==> src/rtl/spi_shift_engine.sv <==
// -----------------------------------------------------------------------------
// spi_shift_engine
//
// Serial data engine that sits behind the SPI clock/chip-select former. It
// takes a parallel word over a valid/ready handshake, requests a transfer from
// the former through `work`, then follows the former's `dclk`/`cs` to shift the
// word out on `mosi` while capturing `miso`. A completed frame returns the
// received word with a one-cycle `rx_valid`; a frame cut short by `cs` rising
// early returns a one-cycle `frame_err` instead.
//
// Mode: data is launched on falling `dclk` and sampled on rising `dclk`;
// `dclk` idles high and `cs` is active low.
//
// Ports
//   clk        in   system clock, all logic on the rising edge
//   rst        in   synchronous active-high reset
//   tx_data    in   [WIDTH] word to transmit
//   tx_valid   in   tx_data valid
//   tx_ready   out  engine can accept a word (IDLE only)
//   work       out  transfer request to the clock/cs former
//   dclk       in   serial clock from the former (asynchronous to clk)
//   cs         in   chip select from the former, active low (asynchronous)
//   miso       in   serial data in (asynchronous)
//   mosi       out  serial data out, idles high
//   rx_data    out  [WIDTH] last completely received word
//   rx_valid   out  one-cycle pulse, rx_data updated
//   frame_err  out  one-cycle pulse, frame aborted by early cs release
//   busy       out  high in any state other than IDLE
//
// Handshake: a word is accepted on exactly the rising clk edge where
// tx_valid && tx_ready are both high; tx_data is captured on that edge only.
// tx_valid is ignored whenever tx_ready is low, and the producer may change
// tx_data freely after acceptance.
// -----------------------------------------------------------------------------
module spi_shift_engine #(
  parameter int WIDTH     = 16,
  parameter bit MSB_FIRST = 1'b1
) (
  input  logic             clk,
  input  logic             rst,
  input  logic [WIDTH-1:0] tx_data,
  input  logic             tx_valid,
  output logic             tx_ready,
  output logic             work,
  input  logic             dclk,
  input  logic             cs,
  input  logic             miso,
  output logic             mosi,
  output logic [WIDTH-1:0] rx_data,
  output logic             rx_valid,
  output logic             frame_err,
  output logic             busy
);

  localparam int            CW       = $clog2(WIDTH + 1);
  localparam logic [CW-1:0] CNT_ZERO = '0;
  localparam logic [CW-1:0] CNT_ONE  = CW'(1);
  localparam logic [CW-1:0] LAST_BIT = CW'(WIDTH - 1);

  typedef enum logic [1:0] {
    ST_IDLE = 2'd0,
    ST_REQ  = 2'd1,
    ST_XFER = 2'd2,
    ST_DONE = 2'd3
  } state_t;

  state_t           state_q;

  // Input synchronisers; the extra *_d_q copy gives the edge detectors.
  logic             dclk_s1_q, dclk_s2_q, dclk_d_q;
  logic             cs_s1_q, cs_s2_q, cs_d_q;
  logic             miso_s1_q, miso_s2_q;

  logic [WIDTH-1:0] tx_sr_q;
  logic [WIDTH-1:0] rx_sr_q;
  logic [WIDTH-1:0] rx_data_q;
  logic [CW-1:0]    cnt_q;
  logic             tx_ready_q;
  logic             work_q;
  logic             mosi_q;
  logic             rx_valid_q;
  logic             frame_err_q;

  logic             dclk_rise;
  logic             dclk_fall;
  logic             cs_rise;
  logic [WIDTH-1:0] tx_sr_d;
  logic [WIDTH-1:0] rx_sr_d;
  logic             tx_first_bit;
  logic             tx_next_bit;

  // ---------------------------------------------------------------------------
  // Synchronisers. Reset to the idle levels of the former's outputs so that
  // leaving reset never looks like an edge.
  // ---------------------------------------------------------------------------
  always_ff @(posedge clk) begin
    if (rst) begin
      dclk_s1_q <= 1'b1;
      dclk_s2_q <= 1'b1;
      dclk_d_q  <= 1'b1;
      cs_s1_q   <= 1'b1;
      cs_s2_q   <= 1'b1;
      cs_d_q    <= 1'b1;
      miso_s1_q <= 1'b1;
      miso_s2_q <= 1'b1;
    end else begin
      dclk_s1_q <= dclk;
      dclk_s2_q <= dclk_s1_q;
      dclk_d_q  <= dclk_s2_q;
      cs_s1_q   <= cs;
      cs_s2_q   <= cs_s1_q;
      cs_d_q    <= cs_s2_q;
      miso_s1_q <= miso;
      miso_s2_q <= miso_s1_q;
    end
  end

  assign dclk_rise = dclk_s2_q & ~dclk_d_q;
  assign dclk_fall = ~dclk_s2_q & dclk_d_q;
  assign cs_rise   = cs_s2_q & ~cs_d_q;

  // ---------------------------------------------------------------------------
  // Shift datapath for the selected bit order. The TX register rotates rather
  // than shifting in a constant so every bit stays live; only the bit that
  // lands at the output end after a shift is ever presented on mosi.
  // ---------------------------------------------------------------------------
  always_comb begin
    tx_sr_d      = tx_sr_q;
    rx_sr_d      = rx_sr_q;
    tx_first_bit = 1'b1;
    tx_next_bit  = 1'b1;
    if (MSB_FIRST) begin
      tx_sr_d      = {tx_sr_q[WIDTH-2:0], tx_sr_q[WIDTH-1]};
      tx_next_bit  = tx_sr_q[WIDTH-2];
      tx_first_bit = tx_data[WIDTH-1];
      rx_sr_d      = {rx_sr_q[WIDTH-2:0], miso_s2_q};
    end else begin
      tx_sr_d      = {tx_sr_q[0], tx_sr_q[WIDTH-1:1]};
      tx_next_bit  = tx_sr_q[1];
      tx_first_bit = tx_data[0];
      rx_sr_d      = {miso_s2_q, rx_sr_q[WIDTH-1:1]};
    end
  end

  // ---------------------------------------------------------------------------
  // Control FSM with registered outputs.
  // ---------------------------------------------------------------------------
  always_ff @(posedge clk) begin
    if (rst) begin
      state_q     <= ST_IDLE;
      tx_sr_q     <= '0;
      rx_sr_q     <= '0;
      rx_data_q   <= '0;
      cnt_q       <= '0;
      tx_ready_q  <= 1'b0;
      work_q      <= 1'b0;
      mosi_q      <= 1'b1;
      rx_valid_q  <= 1'b0;
      frame_err_q <= 1'b0;
    end else begin
      rx_valid_q  <= 1'b0;
      frame_err_q <= 1'b0;

      case (state_q)
        ST_IDLE: begin
          if (tx_valid && tx_ready_q) begin
            tx_sr_q    <= tx_data;
            mosi_q     <= tx_first_bit;
            cnt_q      <= '0;
            work_q     <= 1'b1;
            tx_ready_q <= 1'b0;
            state_q    <= ST_REQ;
          end else begin
            // tx_ready lags entry to IDLE by one cycle, which guarantees at
            // least one idle clk between rx_valid and the next acceptance.
            tx_ready_q <= 1'b1;
          end
        end

        ST_REQ: begin
          if (!cs_s2_q) begin
            state_q <= ST_XFER;
          end
        end

        ST_XFER: begin
          // The counter is always below WIDTH here because the final rise
          // moves straight to DONE, so any cs rise in XFER is an abort.
          if (cs_rise) begin
            frame_err_q <= 1'b1;
            work_q      <= 1'b0;
            mosi_q      <= 1'b1;
            state_q     <= ST_IDLE;
          end else if (dclk_rise) begin
            rx_sr_q <= rx_sr_d;
            cnt_q   <= cnt_q + CNT_ONE;
            if (cnt_q == LAST_BIT) begin
              work_q  <= 1'b0;
              mosi_q  <= 1'b1;
              state_q <= ST_DONE;
            end
          end else if (dclk_fall && (cnt_q != CNT_ZERO)) begin
            // The leading fall (before any rise) launches nothing: the first
            // bit has been on mosi since acceptance.
            tx_sr_q <= tx_sr_d;
            mosi_q  <= tx_next_bit;
          end
        end

        ST_DONE: begin
          if (cs_s2_q) begin
            rx_data_q  <= rx_sr_q;
            rx_valid_q <= 1'b1;
            state_q    <= ST_IDLE;
          end
        end

        default: begin
          state_q <= ST_IDLE;
        end
      endcase
    end
  end

  assign tx_ready  = tx_ready_q;
  assign work      = work_q;
  assign mosi      = mosi_q;
  assign rx_data   = rx_data_q;
  assign rx_valid  = rx_valid_q;
  assign frame_err = frame_err_q;
  assign busy      = (state_q != ST_IDLE);

endmodule

==> config.mk <==
export PLATFORM = asap7
export DESIGN_NAME = spi_shift_engine
export DESIGN_NICKNAME = d
export VERILOG_FILES = /design/src/rtl/spi_shift_engine.sv
export SDC_FILE = /design/constraint.sdc
export NUM_CORES = 1
export LEC_CHECK = 0
export ABC_AREA = 1
export ABC_CLOCK_PERIOD_IN_PS = 214
export BUFFER_PORTS_ARGS = -buffer_cell BUFx2_ASAP7_75t_R
export CAP_MARGIN = 30
export CORE_UTILIZATION = 45
export CORNER = BC
export CTS_CLUSTER_DIAMETER = 40
export CTS_CLUSTER_SIZE = 40
export DETAILED_ROUTE_END_ITERATION = 8
export GPL_ROUTABILITY_DRIVEN = 0
export PLACE_DENSITY_LB_ADDON = 0.1
export SLEW_MARGIN = 20
export SYNTH_ARGS = -nofsm -noshare
export SYNTH_HDL_FRONTEND = slang
export SYNTH_SLANG_ARGS = --single-unit
==> constraint.sdc <==
# times in ps, capacitances in fF
create_clock -name clk -period 214 [get_ports clk]
set_clock_uncertainty 15 [all_clocks]
set_input_delay 32.1 -clock clk [delete_from_list [all_inputs] [get_ports clk]]
set_output_delay 32.1 -clock clk [all_outputs]
set_load 3 [all_outputs]
# == After elaboration in Yosys (flattened, before gate mapping) ==
# Index checks and enable logic that the tools add are counted.
# classes
reduce_logical,15
n_mul,0
add_sub_neg,1
muxes,30
bitwise,9
eq_ne,15
div_mod_pow,0
n_lt_le_gt_ge,0
n_shift,0
# op_table
op,n
$mux W16,4
$pmux W16 S2,1
$mux W5,3
$ne A2 B2 Y1 const B,7
$mux W1,12
$mux W2,6
$reduce_and A4 Y1,3
$pmux W5 S2,1
$reduce_and A5 Y1,2
$ne A4 B4 Y1 const B,2
$pmux W2 S4,1
$ne A3 B3 Y1 const B,2
$not A1 Y1,6
$add A5 B1 Y5 const B,1
$eq A5 B4 Y1 const B,1
$reduce_bool A5 Y1,1
$eq A2 B2 Y1 const B,2
$pmux W1 S2,2
$reduce_bool A2 Y1,2
$reduce_or A2 Y1,2
$and A1 B1 Y1,3
$reduce_and A3 Y1,1
$eq A2 B1 Y1 const B,1
$logic_and A1 B1 Y1,2
2 further kinds,2
# totals
ramBits,0
romBits,0
latch_bits,0
n_memories,0
register_bits,68

# == Depth between registers and ports, before layout ==
# Gate-level depths: netlist (run 1).
# depth
ltp_word,7
ltp_mapped,9

# == Worst setup path before layout (run 1) ==
# OpenSTA, ideal clock, no wires.
# synth_path
kind,flip-flop to flip-flop
from,register state_q[1]
to,register rx_sr_q[14]
stages_incl_launch_ff,9
setup_time_ps,15.1
arrival_time_ps,166.7
path_buffers,2
setup_slack_ps,17.2
path_cell_list,DFFHQNx1 BUFx6f INVx3 NAND2x2 NOR2x2 NAND2x2 BUFx6f OA21x2 OA21x2
# synth_between
elab_chain_cells,2
# synth_rtl
item,line_no,rtl
from (decl),67,state_t state_q;
from (signal assigned),150,state_q <= ST_IDLE;
from (signal assigned),172,state_q <= ST_REQ;
from (signal assigned),182,state_q <= ST_XFER;
$eq A2 B2 Y1,164,case (state_q)
$reduce_and A3 Y1 (no source line),n/a,
to (signal assigned),195,rx_sr_q <= rx_sr_d;
to (decl),75,logic [WIDTH-1:0] rx_sr_q;
# No other way between the ends.
# A chain may end at the register's enable or synchronous reset.

# == Worst setup path in the final report (run 1) ==
# layout_path
from,register state_q[1]
to,output busy
# layout_between
elab_chain_cells,1
# layout_rtl
item,line_no,rtl
$reduce_bool A2 Y1,231,assign busy = (state_q != ST_IDLE);
to (decl),52,output logic busy
# No other way between the ends.

==> results of run 1 <==
path summary, 6_finish.rpt:
| kind | cells after the start | to |
|---|---|---|
| setup / recovery | 3 | busy |
| hold / removal | 4 | dclk_s1_q |
| setup reg to reg | 7 | tx_sr_q[4] |
| hold reg to reg | 1 | cs_s2_q |
kinds of logic (layout without fill, tap and decap cells):
group,Yosys count,after routing,synth area share [%]
and+or+nand+nor,110,110,23.0
DFF,68,68,43.0
AOI/OAI and AO/OA,109,109,24.8
buffers and inverters,75,149,9.14
metrics by stage:
| stage | area, sq um | utilization (%) | std cells |
|---|---|---|---|
| after floorplan | 46.1 | - | 362 |
| after detailed placement | 51.3 | 51.1 | 472 |
| after CTS | 54.3 | 54.1 | 510 |
| after global routing | 54.3 | 54.2 | 510 |
| after global placement | 51.3 | 51.1 | 472 |
| final | 54.3 | 54.2 | 510 |
power groups by stage:
stage | logic, mW | registers, mW | clock network, mW
after global routing | 0.694 | 0.691 | 0.321
after global placement | 0.649 | 0.707 | 0
final | 0.659 | 0.685 | 0.301
after CTS | 0.664 | 0.685 | 0.307
after floorplan | 0.600 | 0.691 | 0
after detailed placement | 0.654 | 0.704 | 0
registers in the layout (all words and copies together) (netlist names), 2 cells and up:
| signal | cells |
|---|---|
| state_q | 2 |
| cnt_q | 5 |
| rx_data | 16 |
| rx_sr_q | 16 |
| tx_sr_q | 16 |
per-layer routing:
layer	GRT usage, %	vias up	share of wire, %
M1	-	1290	-
M2	14.0	1538	43
M3	12.2	82	48
M4	1.80	38	5.1
M5	2.78	0	4.1
M6	0	0	0
M7	0	-	0
worst min-delay path, cell delays in order:
cell   delay, ps
BUFx2         10
BUFx2         12
BUFx2         12
OR2x2         15
cells in the final DEF, fill, tap and decap left out, drive strengths merged:
cell type and n:
AND3 5, NAND3 4, NOR3 2, OA21 32, INV 53, NAND2 38
AOI21 9, DFFHQN 68, BUF 96, OR2 3, OAI21 23, OR4 1
AO21 28, AND2 17, NOR2 40, OA211 17
what timing repair did:
action	in CTS	in global routing
hold buffers	22	0
hold endpoints to repair	19	0
resized for setup	0	1
endpoints found under the setup margin	0	1
layout make-up:
class	instances	share of cell area, %
Clock buffer	16	2.68
Tap cell	74	3.97
Sequential cell	68	36.5
Timing Repair Buffer	80	11.9
Inverter	53	4.37
Multi-Input combinational cell	219	40.6
==> impl_metrics.tcl, run 1 <==
set metrics [dict create \
    status "finished, final reports clean" \
    yosysMostFrequentCell "DFFHQNx1" \
    start_kind "flop" \
    clkTransAtPathRegs_ps 23 \
    powerDensity_nw_per_um2 30300 \
    slew-limit-headroom_pct 82.9 \
    yosysWarnings 1 \
    async_reset_ff_share_pct 0 \
    yosysSeqAreaShare_pct 43.0 \
    max-vdd-ir-drop_mv 6.51 \
    critPathLaunch "state_q[1]" \
    drc 0 \
    cts_tree "built" \
    clock-sinks 68 \
    end_kind "output port" \
    setup_viol 0 \
    synthCells 362 \
    insertedDiodeCount 0 \
    wl_m2_um 301 \
    syn_avg_cell_area_sq_um 0.127 \
    grt_pass1_vias 2876 \
    worstHoldPathType "in2reg" \
    hold_viol_final 0 \
    p_leak_nw 33.7 \
    clock_latency_ps 45 \
    worst_slack_ps 6.90 \
    grt_usage_pct 6.29 \
    r2r_slack_ps 13 \
    min_period_over_period_pct 96.8 \
    seq_area_sq_um 19.8 \
    fin_setup_tns_ps 0 \
    p_total_mw 1.65 \
    synth_top_area_cell "DFFHQNx1" \
    initial_core_util_pct 45.9 \
    synthTopCellsByCount "DFFHQNx1 (68), INVx1 (51), NOR2x1 (38)" \
    wl_per_cell_um 1.39 \
    critPathSlowestCell "DFFHQNx2" \
    first_iter_violations 43 \
    dp_hpwl_um 486 \
    crit_buf_inv 2 \
    cp.arrival_ps 160 \
    max_stage_delay_ps 56 \
    synthTopCellsByArea "DFFHQNx1 (43%), NOR2x1 (7.2%), OA21x2 (7.1%), NAND2x1 (6.6%), OAI21x1 (5.8%)" \
    dpl_worst_slack_ps 15.3 \
    syn2layout_area_growth_pct 17.9 \
    crit_chain "BUFx3, NAND2x1, BUFx2" \
    p_sw_share_pct 35.3 \
    htree_levels 3 \
    gr-total-overflow 0 \
    cp.required_ps 167 \
    layout-drive-gt1-share_pct 40.1 \
    ant_nets 0 \
    pwr-share-comb_pct 40.1 \
    ys_types 24 \
    hold_ws_ps 7.38 \
    clkPwrFrac_pct 18.3 \
    chipHeight_um 12.1 \
    rr_startpoint "state_q[0]" \
    dr_wl_m3_um 340 \
    pwr-share-seq_pct 41.6 \
    portBuffers 43 \
    synth_area_sq_um 46.1 \
    cts_setup_buffers 0 \
    nFillCells 546 \
    grt_start_max_net_pins 35 \
    first_pass_iters 5 \
    drv_cap 0 \
    row_count 37 \
    core_sq_um 100 \
    tightestPinTransition_ps 54.7 \
    wirelength_um 708 \
    nNetsFinal 453 \
    ys_ff_latch 68 \
    syn_nets 384 \
    die_w_um 12.1 \
    cts_max_path_buffers 2 \
    synthFlopType "DFFHQNx1" \
    power.switching_uw 582 \
    rsz0062_at_grt "false" \
    synth_top_area_share_pct 43.0 \
    die-area_sq_um 147 \
    crit_type "reg2out" \
    multi_input_area_sq_um 22.0 \
    m4WireLength_um 36 \
    grt_pass1_wl_um 1230 \
    ios 44 \
    vias_per_cell 5.78 \
    min-delay-start "dclk" \
    cts_made_buffers 9 \
    internal-power_mw 1.06 \
    clock.fmax_ghz 4.83 \
    dr_total_vias 2948 \
    finalMaxSlewViolations 0 \
    crit_fanout 5 \
    clockRootBuffer "BUFx2" \
    cpLargestDelayFamily "flip-flops" \
    period_minus_slack_ps 207 \
]
No activity file was read; power rests on OpenSTA's default activity.
==> run 2: changes to the inputs <==
ABC_CLOCK_PERIOD_IN_PS = 198   (was 214)
clock period = 198 ps   (was 214 ps; I/O delays follow)
==> run 2 against run 1 <==
Cell count is 2.0% higher. Critical path depth is 5 higher. Sequential power grew 7.0%. First-iteration DRC count rose to 2.5 times the previous value. Highest routed layer unchanged.
==> impl_metrics.tcl, run 2 (same netlist as run 1, synthesis figures left out) <==
set metrics [dict create \
    dpl_worst_slack_ps 7.97 \
    chipHeight_um 12.1 \
    p_leak_nw 35.1 \
    crit_type "reg2reg" \
    grt_start_max_net_pins 36 \
    grt_usage_pct 6.60 \
    row_count 37 \
    clockRootBuffer "BUFx2" \
    grt_pass1_vias 3138 \
    drv_cap 0 \
    portBuffers 43 \
    top_layer "M5" \
    wl_per_cell_um 1.38 \
    finalMaxSlewViolations 0 \
    period_minus_slack_ps 193 \
    cp.required_ps 220 \
    wl_m2_um 293 \
    gr-total-overflow 0 \
    min-delay-start "cs" \
    crit_fanout 20 \
    powerDensity_nw_per_um2 32800 \
    clock_latency_ps 45 \
    clock-sinks 68 \
    max-vdd-ir-drop_mv 6.49 \
    first_iter_violations 108 \
    m4WireLength_um 34 \
    ant_nets 0 \
    start_kind "flop" \
    htree_levels 3 \
    worstHoldPathType "in2reg" \
    dr_total_vias 3028 \
    end_kind "flop" \
    status "finished, final reports clean" \
    tightestPinTransition_ps 82.7 \
    grt_pass1_wl_um 1290 \
    die_w_um 12.1 \
    layout_commonest_cell "BUFx2" \
    fin_cells 520 \
    rr_startpoint "state_q[0]" \
    min_period_over_period_pct 97.5 \
    first_pass_iters 3 \
    dp_hpwl_um 502 \
    drc 0 \
    cp.arrival_ps 215 \
    worst_slack_ps 4.95 \
    cts_max_path_buffers 2 \
    most-common-layout-cells "BUFx2 (75), DFFHQNx1 (66), INVx1 (51)" \
    cts_made_buffers 9 \
    setup_viol 0 \
    wirelength_um 716 \
    clock.fmax_ghz 5.18 \
    rsz0062_at_grt "true" \
    placed_cells 480 \
    insertedDiodeCount 0 \
    initial_core_util_pct 45.9 \
    clkTransAtPathRegs_ps 23 \
    hold_viol_final 0 \
    vias_per_cell 5.82 \
    layout-drive-gt1-share_pct 41.9 \
    nNetsFinal 464 \
    slew-limit-headroom_pct 74.1 \
    ios 44 \
    core_sq_um 100 \
    dr_wl_m3_um 354 \
    critPathLaunch "state_q[0]" \
    die-area_sq_um 147 \
    syn2layout_area_growth_pct 20.0 \
    cts_tree "built" \
]
run 2: routing by layer:
metal | up-vias | GRT usage [%]
M7 | - | 0
M6 | 0 | 0
M5 | 0 | 3.00
M4 | 37 | 1.88
M3 | 87 | 13.2
M2 | 1593 | 14.3
M1 | 1311 | -
run 2: final timing paths:
path                 endpoint  slack [ps]  depth (start not counted)
setup / recovery  tx_sr_q[10]           5                          8
hold / removal        cs_s1_q           5                          4
setup reg to reg  tx_sr_q[10]           5                          8
hold reg to reg       cs_s2_q          15                          1
run 2: per-stage QoR:
stage	hold WS (ps)	power (mW)	area (sq um)	utilization (%)	setup TNS, ps
after detailed placement	15.6	1.51	51.9	51.7	0
after global placement	16.0	1.51	51.9	51.7	0
final	4.94	1.82	55.3	55.1	0
after floorplan	15.4	1.40	46.1	-	0
after CTS	3.21	1.81	55.0	54.8	0
after global routing	0.746	1.89	55.3	55.1	-8.18
run 2: power breakdown:
part	total, mW	internal (mW)	switching [mW]
sequential	0.733	0.677	0.0556
clock	0.288	0.112	0.176
combinational	0.796	0.382	0.414
run 2: area by class of cell:
type / instances / area [sq um]
fillers: 548 / 45.0
multi-input cells: 219 / 22.2
flip-flops and latches: 68 / 19.9
repair buffers: 91 / 7.52
inverters: 53 / 2.38
well taps: 74 / 2.16
clock buffers: 14 / 1.15
clock inverters: 1 / 0.0729
run 2: repair_timing:
item / in CTS / in global routing
hold buffers: 22 / 0
setup endpoints to repair: 1 / 10
hold endpoints to repair: 19 / 0
setup buffers: 2 / 1
gates resized for setup: 4 / 5
run 2: worst max-delay path: stages (launching register included):
cell and delay (ps):
DFFHQNx2 47, BUFx4f 18, INVx3 8, AO21x1 20, AOI21x1 12, NAND2x1 11, BUFx6f 20, AND2x2 21
NOR2x1 7
==> run 3: changes to the inputs <==
CORE_UTILIZATION = 49   (was 45)
==> run 3 against run 2 <==
Hold slack worse by 1.5 ps. Core utilization is 6.3 points higher. Clock power is 24% higher. First-iteration DRC count is 21% lower. Critical endpoint is now rx_sr_q[7]. Largest cell class unchanged. Largest power group unchanged.
==> impl_metrics.tcl, run 3 (same netlist as run 1, synthesis figures left out) <==
set metrics [dict create \
    status "finished, final reports clean" \
    multi_input_area_sq_um 22.1 \
    dr_total_vias 3077 \
    first_pass_iters 4 \
    cts_max_path_buffers 2 \
    first_iter_violations 85 \
    period_minus_slack_ps 192 \
    max-vdd-ir-drop_mv 8.12 \
    wl_per_cell_um 1.35 \
    hold_viol_final 0 \
    grt_pass1_vias 2956 \
    die-area_sq_um 137 \
    drv_cap 0 \
    ant_nets 0 \
    powerDensity_nw_per_um2 33800 \
    slew-limit-headroom_pct 83.0 \
    clock.fmax_ghz 5.22 \
    clock-sinks 68 \
    setup_viol 0 \
    p_leak_nw 36.5 \
    min_period_over_period_pct 96.7 \
    grt_use_m3_pct 12.7 \
    clock_latency_ps 46 \
    ios 44 \
    clkTransAtPathRegs_ps 27 \
    nNetsFinal 469 \
    die_w_um 11.7 \
    rsz0062_at_grt "true" \
    portBuffers 43 \
    finalMaxSlewViolations 0 \
    cts_made_buffers 9 \
    dp_hpwl_um 476 \
    vias_per_cell 5.89 \
    drc 0 \
    cts_tree "built" \
    initial_core_util_pct 50.5 \
    worst_slack_ps 6.44 \
    grtUsagem4_pct 2.20 \
    most-common-layout-cells "BUFx2 (73), DFFHQNx1 (67), INVx1 (51)" \
    chipHeight_um 11.7 \
    layout-drive-gt1-share_pct 42.5 \
    insertedDiodeCount 0 \
    crit_type "reg2reg" \
    htree_levels 3 \
    worstHoldPathType "in2reg" \
    grt_pass1_wl_um 1190 \
    layout_commonest_cell "BUFx2" \
    syn2layout_area_growth_pct 21.8 \
    start_kind "flop" \
    clockRootBuffer "BUFx2" \
    cp.required_ps 221 \
    row_count 35 \
    seq_area_sq_um 19.8 \
    hold_ws_ps 3.48 \
    p_total_mw 1.90 \
    grt_usage_pct 6.48 \
    core_sq_um 91.3 \
    wirelength_um 705 \
    nFillCells 486 \
    m2_usage_pct 14.3 \
    top_usage_layer "M2" \
    end_kind "flop" \
    fin_setup_tns_ps 0 \
    gr-total-overflow 0 \
    crit_fanout 8 \
    cp.arrival_ps 214 \
    dpl_worst_slack_ps 6.86 \
    tightestPinTransition_ps 54.4 \
    grt_start_max_net_pins 34 \
]
run 3: final cells by class:
class                           instances  area share, %
Clock buffer                           12           2.21
Clock inverter                          4          0.624
Inverter                               53           4.23
Multi-Input combinational cell        219           39.4
Sequential cell                        68           35.4
Tap cell                               70           3.64
Timing Repair Buffer                   96           14.5
run 3: routing by layer:
metal,wire (um),vias to the layer above
M1,-,1322
M2,284,1599
M3,339,123
M4,52,33
M5,28,0
M6,0,0
M7,0,-
run 3: metrics by stage:
stage / utilization [%] / instance area, sq um / std cells
5_1_grt: 61.4 / 56.1 / 522
3_5_place_dp: 56.6 / 51.7 / 474
4_1_cts: 60.7 / 55.4 / 516
6_report: 61.4 / 56.1 / 522
2_1_floorplan: - / 46.1 / 362
3_3_place_gp: 56.6 / 51.7 / 474
run 3: timing repair:
| action | CTS | global route |
|---|---|---|
| pin swaps | 0 | 4 |
| gates resized for setup | 3 | 8 |
| setup buffers | 4 | 5 |
| hold buffers | 22 | 0 |
| gates cloned | 0 | 2 |
| endpoints found under the setup margin | 1 | 24 |
| hold endpoints to repair | 21 | 0 |
run 3: final timing paths:
check / startpoint / end / slack [ps] / cells after the start
worst max-delay path: state_q[0] / rx_sr_q[7] / 6 / 7
worst min-delay path: miso / miso_s1_q / 3 / 4
worst max register to register: state_q[0] / rx_sr_q[7] / 6 / 7
worst min register to register: miso_s1_q / miso_s2_q / 13 / 1
run 3: critical path, stage by stage, from the launching register on:
cell,delay (ps)
DFFHQNx2,48
BUFx3,20
NAND2x2,15
NOR2x2,14
NAND2x2,19
BUFx6f,18
OA21x2,16
OA21x2,15
run 3: power by group:
part | internal (mW) | switching (mW)
sequential | 0.676 | 0.0549
clock | 0.155 | 0.202
combinational | 0.391 | 0.419
